## src/rtl/kernel_buffer_pkg.sv

```systemverilog
// kernel_buffer_pkg: loader state encoding and ioInputs field offsets shared by
// kernel_buffer_loader and its testbench.
package kernel_buffer_pkg;
  typedef enum logic [1:0] {S_IDLE, S_LOAD, S_LAST} state_e;
  function automatic int data_lsb();
    return 0;
  endfunction
  function automatic int bank_lsb(input int w);
    return w;
  endfunction
  function automatic int write_bit(input int w, input int depth);
    return w + depth;
  endfunction
  function automatic int sel_bit(input int w, input int depth);
    return w + depth + 1;
  endfunction
endpackage

```

## src/rtl/kernel_beat_counter.sv

```systemverilog
// kernel_beat_counter: bank-first write position; bank wraps into an address
// increment, address wraps modulo 2^A, both reload on load_i.
module kernel_beat_counter #(
  parameter int depth = 2,
  parameter int A = 7
) (
  input  logic             clk,
  input  logic             rst_n,
  input  logic             load_i,
  input  logic [A-1:0]     base_i,
  input  logic             adv_i,
  output logic [depth-1:0] bank_o,
  output logic [A-1:0]     addr_o
);
  logic [depth-1:0] bank_q, bank_d;
  logic [A-1:0] addr_q, addr_d;
  always_comb begin
    bank_d = load_i ? '0 : adv_i ? bank_q + 1'b1 : bank_q;
    addr_d = load_i ? base_i : (adv_i && &bank_q) ? addr_q + 1'b1 : addr_q;
  end
  always_ff @(posedge clk or negedge rst_n) begin
    if (!rst_n) begin
      bank_q <= '0;
      addr_q <= '0;
    end else begin
      bank_q <= bank_d;
      addr_q <= addr_d;
    end
  end
  assign bank_o = bank_q;
  assign addr_o = addr_q;
endmodule

```

## src/rtl/kernel_buffer_loader.sv

```systemverilog
// kernel_buffer_loader: streams weight words into the kernel buffer IO port, bank-first.
// Optional running checksum enabled by defining KERNEL_LOADER_CHECKSUM_EN.
module kernel_buffer_loader
  import kernel_buffer_pkg::*;
#(
  parameter int depth = 2,
  parameter int A = 7,
  parameter int W = 16
) (
  input  logic                 CLK,
  input  logic                 RESETn,
  input  logic                 start,
  input  logic [A-1:0]         baseAddress,
  input  logic [A+depth-1:0]   wordCount,
  input  logic [W-1:0]         inData,
  input  logic                 inValid,
  output logic                 inReady,
  output logic [W+depth+1:0]   ioInputs,
  output logic [A-1:0]         address,
  output logic                 busy,
  output logic                 done,
  output logic [W-1:0]         checksum
);
  localparam int DL = data_lsb();
  localparam int BL = bank_lsb(W);
  localparam int WB = write_bit(W, depth);
  localparam int SB = sel_bit(W, depth);
  state_e state_q, state_d;
  logic [A+depth-1:0] rem_q, rem_d;
  logic [W+depth+1:0] io_q, io_d;
  logic [A-1:0] addr_q, addr_d, cnt_addr;
  logic [depth-1:0] cnt_bank;
  logic done_q, done_d, accept, beat;
  assign accept = state_q == S_IDLE && start;
  assign beat = state_q == S_LOAD && inValid;
  kernel_beat_counter #(.depth(depth), .A(A)) u_cnt (
    .clk   (CLK),
    .rst_n (RESETn),
    .load_i(accept),
    .base_i(baseAddress),
    .adv_i (beat),
    .bank_o(cnt_bank),
    .addr_o(cnt_addr)
  );
  always_ff @(posedge CLK or negedge RESETn) begin
    if (!RESETn) state_q <= S_IDLE;
    else state_q <= state_d;
  end
  always_comb begin
    state_d = state_q == S_IDLE ? (start ? (wordCount == '0 ? S_LAST : S_LOAD) : S_IDLE)
            : state_q == S_LOAD ? ((beat && rem_q == (A+depth)'(1)) ? S_LAST : S_LOAD)
            : S_IDLE;
  end
  always_comb begin
    inReady  = state_q == S_LOAD;
    busy     = state_q != S_IDLE;
    ioInputs = io_q;
    address  = addr_q;
    done     = done_q;
  end
  // select follows LOAD, so leaving LAST clears select and write together
  always_comb begin
    rem_d = accept ? wordCount : beat ? rem_q - 1'b1 : rem_q;
    io_d = io_q;
    io_d[SB] = state_q == S_LOAD;
    io_d[WB] = beat;
    if (beat) begin
      io_d[BL +: depth] = cnt_bank;
      io_d[DL +: W] = inData;
    end
    addr_d = beat ? cnt_addr : addr_q;
    done_d = state_q == S_LAST;
  end
  always_ff @(posedge CLK or negedge RESETn) begin
    if (!RESETn) begin
      rem_q  <= '0;
      io_q   <= '0;
      addr_q <= '0;
      done_q <= 1'b0;
    end else begin
      rem_q  <= rem_d;
      io_q   <= io_d;
      addr_q <= addr_d;
      done_q <= done_d;
    end
  end
`ifdef KERNEL_LOADER_CHECKSUM_EN
  logic [W-1:0] sum_q, sum_d;
  always_comb sum_d = accept ? '0 : beat ? sum_q + inData : sum_q;
  always_ff @(posedge CLK or negedge RESETn) begin
    if (!RESETn) sum_q <= '0;
    else sum_q <= sum_d;
  end
  assign checksum = sum_q;
`else
  assign checksum = '0;
`endif
endmodule
```

## config.mk

```make
export PLATFORM = asap7
export DESIGN_NAME = kernel_buffer_loader
export DESIGN_NICKNAME = d
export VERILOG_FILES = /design/src/rtl/kernel_buffer_pkg.sv /design/src/rtl/kernel_beat_counter.sv /design/src/rtl/kernel_buffer_loader.sv
export SDC_FILE = /design/constraint.sdc
export NUM_CORES = 1
export LEC_CHECK = 0
export ABC_AREA = 1
export BUFFER_PORTS_ARGS = -buffer_cell BUFx2_ASAP7_75t_R
export CAP_MARGIN = 30
export CELL_PAD_IN_SITES_DETAIL_PLACEMENT = 0
export CELL_PAD_IN_SITES_GLOBAL_PLACEMENT = 1
export CORE_MARGIN = 0.75
export CORE_UTILIZATION = 30
export CORNER = TC
export CTS_CLUSTER_SIZE = 28
export DETAILED_ROUTE_END_ITERATION = 10
export GPL_ROUTABILITY_DRIVEN = 0
export PLACE_DENSITY = 0.68
export SETUP_SLACK_MARGIN = 30.0
export SKIP_CTS_REPAIR_TIMING = 1
export SYNTH_ARGS = -nofsm -noshare
export SYNTH_HDL_FRONTEND = slang
export SYNTH_SLANG_ARGS = --single-unit
```

## constraint.sdc

```tcl
# times in ps, capacitances in fF
create_clock -name CLK -period 400 [get_ports CLK]
set_input_delay 100 -clock CLK [delete_from_list [all_inputs] [get_ports CLK]]
set_output_delay 100 -clock CLK [all_outputs]
set_load 5 [all_outputs]
```

==> results of run 1 <==
-- registers in the layout, indices dropped and copies added (netlist names) --
signal,count
address,7
done,1
ioInputs,20
rem_q,9
state_q,2
u_cnt.addr_o,7
u_cnt.bank_o,2
-- path summary, 6_finish.rpt --
path	endpoint	cells after the start
max in group asynchronous	state_q[0]	1
min reg2reg	u_cnt.bank_o[1]	1
max reg2reg	u_cnt.addr_o[4]	6
min in group asynchronous	address[2]	1
max	busy	3
min	ioInputs[0]	2
-- stage by stage --
stage          worst slack [ps]  instances
4_1_cts                    80.1        477
5_1_grt                    76.7        477
6_report                   83.3        477
3_3_place_gp               96.6        469
3_5_place_dp               91.2        469
2_1_floorplan               138        345
-- kinds of logic after synthesis --
kind of cell / after synthesis / share of synthesized area [%]
and+or+nand+nor: 84 / 20.5
buffers and inverters: 77 / 11.1
AOI/OAI and AO/OA: 68 / 18.6
DFF: 48 / 47.9
xor gates and xnor gates: 4 / 1.69
other: 2 / 0.230
-- worst register-to-register path, stage delays in order, from the launching register on --
cell and delay, ps:
DFFASRHQNx1 80, AND2x2 39, NAND2x2 42, OAI21x1 61
INVx3 27, OAI21x1 14, NAND2x1 15
-- per-layer routing --
metal / track usage, % / wire length [um] / up-vias
M1: - / - / 1019
M6: 0 / 0 / 0
M3: 9.82 / 313 / 129
M2: 13.4 / 308 / 1372
M7: 0 / 0 / -
M5: 1.61 / 23 / 0
M4: 2.42 / 69 / 36
-- Yosys cell counts, types with 2 or more instances --
cell type    number
INVx1            49
DFFASRHQNx1      48
NOR2x1           42
AO21x1           36
BUFx2            23
NAND2x1          19
OAI21x1          14
AOI22x1           7
AOI21x1           6
AND2x2            5
AND3x1            5
OA21x2            4
XOR2x2            4
BUFx3             3
AND4x1            2
NAND2x2           2
NOR3x1            2
OR2x2             2
OR3x1             2
-- cell type report --
type	count	area, um2	share of cell area (%)
sequential	48	18.2	38.7
tie	64	2.80	5.95
multi-input combinational	156	15.5	33.0
clock buffer	7	0.787	1.67
clock inverter	1	0.0729	0.155
tap	82	2.39	5.08
timing repair buffer	68	5.00	10.6
inverter	51	2.27	4.84
-- power by group --
group	internal (W)	leakage, nW	switching, W	total (W)
Sequential	0.000221	8.38	0.0000492	0.000270
Combinational	0.000155	18.6	0.000241	0.000396
Clock	0.0000367	1.05	0.0000449	0.0000816
Total	0.000412	28.1	0.000335	0.000748
-- placed cells by master, fill, tap and decap left out, types with 3 or more instances in the layout --
cell         instances
BUFx2               66
INVx1               49
DFFASRHQNx1         48
TIEHIx1             48
NOR2x1              42
AO21x1              36
NAND2x1             19
TIELOx1             16
OAI21x1             14
AOI22x1              7
AOI21x1              6
AND2x2               5
AND3x1               5
BUFx4                5
XOR2x2               4
OA21x2               4
BUFx3                3
==> results.tsv, run 1 <==
metric	value	unit
status	finished clean	
yosysTopAreaCell	DFFASRHQNx1	
place_area	46.2	um2
antenna_cells	0	
grt_pass1_wl	1160	um
crit_fanout	5	
die_w	12.8	um
fin_util	37.8	%
yosys_warnings	1	
synth.top_cell.area_share	47.9	%
post-route-period-util	79.2	%
fin_tns_setup	0	ps
drt-total-wl	715	um
htree_levels	2	
clk_pin_slew	26	ps
core-area	124	um2
end_kind	primary output	
synthArstFlopShare	100	%
insertion_delay	58	ps
clock_path_buffers	2	
crit_required	300	ps
finalSetupViolCount	0	
crit_path_cell_trace	AND2x2 > INVx1 > BUFx2	
yosysSeqAreaShare	47.9	%
start_kind	flip-flop	
num_rows	41	
fin_crit	317	ps
fmax	3.16	GHz
cpMaxStageDelayCell	DFFASRHQNx1	
synthCells	283	
grt_pass1_vias	2493	
fillCellCount	666	
num_vias	2556	
p_leak	28.1	nW
rsz0062_at_grt	no	
final_nets	430	
ys_seq_elements	48	
rrSetupSlack	105	ps
dr.first_iter.drc_count	64	
slew_viol_final	0	
numCtsBuffers	5	
drive_gt1_share	24.3	%
synth.top_cells.by_area	DFFASRHQNx1 48%, NOR2x1 9.7%, AO21x1 8.3%	
cts_tree	done	
drc_errors	0	
clkSinkCount	48	
startpoint	state_q[1]	
fin_skew	3.48	ps
worst_slew_margin_rel	32.3	%
hp-start	inData[0]	
syn_area_per_cell	0.134	um2
path_buf_inv	2	
ys_types	27	
grt_max_degree	49	
critPathMaxStageDelay	80	ps
hold_violations	0	
cp_data_arrival_time	217	ps
critical_path_class	flip-flop to primary output	
hold_class	input port to flip-flop	
powerDensity	15900	nW/um2
first_pass_iters	3	
p_total	0.000748	W
final_area	47.0	um2
cp_top_family	flip-flops	
dieArea	163	um2
yosys_most_used_dff	DFFASRHQNx1	
die_h	12.8	um
ios	82	
via_per_inst	5.36	
whs	59.0	ps
track_usage	5.49	%
syn2layout_area_growth	23.7	%
initial_utilization	30.6	%
portBuffers	65	
synthesis.area	38.0	um2
ant_nets	0	
max-vdd-ir-drop	6.02	mV
avgRoutedWirePerCell	1.50	um
grt-ovfl-total	0	
dp_hpwl	548	um
reg2reg_from	state_q[1]	
clockRootBuffer	BUFx4	
tightest_slew	217	ps
maxCapViolations	0	
Power figures use the tool's default switching activity.
==> run 2, diff against run 1 <==
Clock period 400 ps to 330 ps, I/O delays scaled along.
==> run 2 against run 1 <==
Net effect:
- routed wire length is 0.84% higher
- cell area is 0.74% higher
- clock power is 16% higher
- sequential share of layout area is 0.29 points lower
- count of clock-buffer cells in the layout is 2 lower
- worst setup slack worse by 49 ps
- largest cell class unchanged
- critical path depth stayed put
- highest routed layer unchanged
- flip-flop and latch count stayed put
- cell count is 0.84% higher
- largest power group unchanged
- die area stayed put
==> results.tsv, run 2 (synthesized netlist as in run 1, its figures left out) <==
metric	value	unit	change
endpoint	busy		
num_vias	2595		+1.5%
portBuffers	65		unchanged
final_common_cell	BUFx2		
die_h	12.8	um	unchanged
fmax	3.39	GHz	
clkSinkCount	48		unchanged
final_cell_mix	64 x BUFx2, 49 x INVx1, 48 x DFFASRHQNx1, 48 x TIEHIx1, 42 x NOR2x1		
fin_util	38.1	%	+0.28 points
rrSetupSlack	64	ps	-41 ps
dieArea	163	um2	unchanged
dr.first_iter.drc_count	48		-25%
startpoint	state_q[1]		
p_leak	28.7	nW	+2.3%
r2r_cells	6		unchanged
grt-ovfl-total	0		unchanged
clock_path_buffers	2		unchanged
drive_gt1_share	25.1	%	+0.76 points
worst_slew_margin_rel	31.6	%	-0.63 points
r2r_end	u_cnt.addr_o[4]		
cts_tree	done		
fin_tns_setup	0	ps	unchanged
numCtsBuffers	5		unchanged
wl_m2	316	um	+2.6%
finalSetupViolCount	0		unchanged
htree_levels	2		unchanged
clockRootBuffer	BUFx4		
die_w	12.8	um	unchanged
cpMaxStageDelayCell	DFFASRHQNx1		
drt-total-wl	721	um	+0.84%
critPathMaxStageDelay	76	ps	-4 ps
dp_hpwl	548	um	about the same
hold_class	input port to flip-flop		
end_kind	primary output		
ant_nets	0		unchanged
insertion_delay	59	ps	about the same
first_pass_iters	3		unchanged
whs	39.8	ps	-19.2 ps
maxCapViolations	0		unchanged
reg2reg_from	state_q[1]		
critical_path_class	flip-flop to primary output		
track_usage	5.60	%	+0.12 points
post-route-period-util	89.5	%	
hold_violations	0		unchanged
slew_viol_final	0		unchanged
clk_pin_slew	30	ps	+3 ps
wl_m4	63	um	-8.7%
largest_reg_flops	20		unchanged
ios	82		unchanged
crit_path_cell_trace	AND2x2 > INVx1 > BUFx2		
antenna_cells	0		unchanged
avgRoutedWirePerCell	1.50	um	about the same
grt_max_degree	49		unchanged
powerDensity	19200	nW/um2	+21%
via_per_inst	5.40		+0.68%
num_rows	41		unchanged
dr_wl_m3	313	um	unchanged
grt_pass1_vias	2509		+0.64%
crit_fanout	4		-1
cp_data_arrival_time	213	ps	-4 ps
rsz0062_at_grt	yes		
initial_utilization	30.6	%	unchanged
fin_crit	295	ps	
syn2layout_area_growth	24.7	%	
drc_errors	0		unchanged
tightest_slew	219	ps	+2.02 ps
fillCellCount	651		-2.3%
final_nets	434		+0.93%
fin_skew	3.84	ps	+0.356 ps
max-vdd-ir-drop	6.17	mV	+2.5%
crit_required	248	ps	-52 ps
grt_pass1_wl	1190	um	+2.8%
start_kind	flip-flop		
core-area	124	um2	unchanged
status	finished clean		
run 2: cell types whose count changed in the layout (fill, tap and decap cells not counted):
| cell | delta |
|---|---|
| BUFx3 | +4 |
| INVx6 | +1 |
| BUFx6f | +1 |
| INVx4 | +1 |
| BUFx10 | -1 |
| BUFx2 | -2 |
run 2: critical path: cells and delay by family (launching register included):
kind | cells | cell delay, ps
buffers and inverters | 2 | 42
DFF | 1 | 76
and+or+nand+nor | 1 | 35
run 2: metrics by stage:
| step | power, W | std cells | instance area, um2 | setup WS [ps] |
|---|---|---|---|---|
| 2_1_floorplan | 0.000731 | 345 | 40.7 | 67.9 |
| 3_3_place_gp | 0.000819 | 471 | 46.4 | 59.2 |
| 3_5_place_dp | 0.000821 | 471 | 46.4 | 57.0 |
| 4_1_cts | 0.000915 | 479 | 47.2 | 24.8 |
| 5_1_grt | 0.000950 | 481 | 47.4 | 27.7 |
| 6_report | 0.000911 | 481 | 47.4 | 34.6 |
run 2: metal layers:
layer | up-vias | track usage (%) | share of wire [%]
M6 | 0 | 0 | 0
M3 | 126 | 10.4 | 43
M1 | 1027 | - | -
M4 | 36 | 2.34 | 8.7
M2 | 1406 | 13.3 | 44
M7 | - | 0 | 0
M5 | 0 | 1.76 | 3.6
run 2: how the worst min path moves through the flow:
stage / from / to / slack (ps) / cells after the start
2_1_floorplan: RESETn / address[0] / 61 / 0
3_3_place_gp: rem_q[1] / rem_q[1] / 66 / 1
3_5_place_dp: u_cnt.bank_o[1] / u_cnt.bank_o[1] / 65 / 1
4_1_cts: baseAddress[4] / u_cnt.addr_o[4] / 38 / 3
5_1_grt: inData[2] / ioInputs[2] / 36 / 2
6_report: inData[2] / ioInputs[2] / 40 / 2
run 2: area by class of cell:
type                            instances  area (um2)  share of cell area (%)
Clock buffer                            5       0.510                    1.08
Clock inverter                          3       0.277                   0.585
Inverter                               51        2.27                    4.80
Multi-Input combinational cell        156        15.5                    32.7
Sequential cell                        48        18.2                    38.4
Tap cell                               82        2.39                    5.05
Tie cell                               64        2.80                    5.91
Timing Repair Buffer                   72        5.42                    11.4
run 2: where the power goes:
group	internal, W	switching [W]	leakage (nW)
combinational	0.000194	0.000296	19.4
clock	0.0000326	0.0000617	0.929
sequential	0.000268	0.0000590	8.38
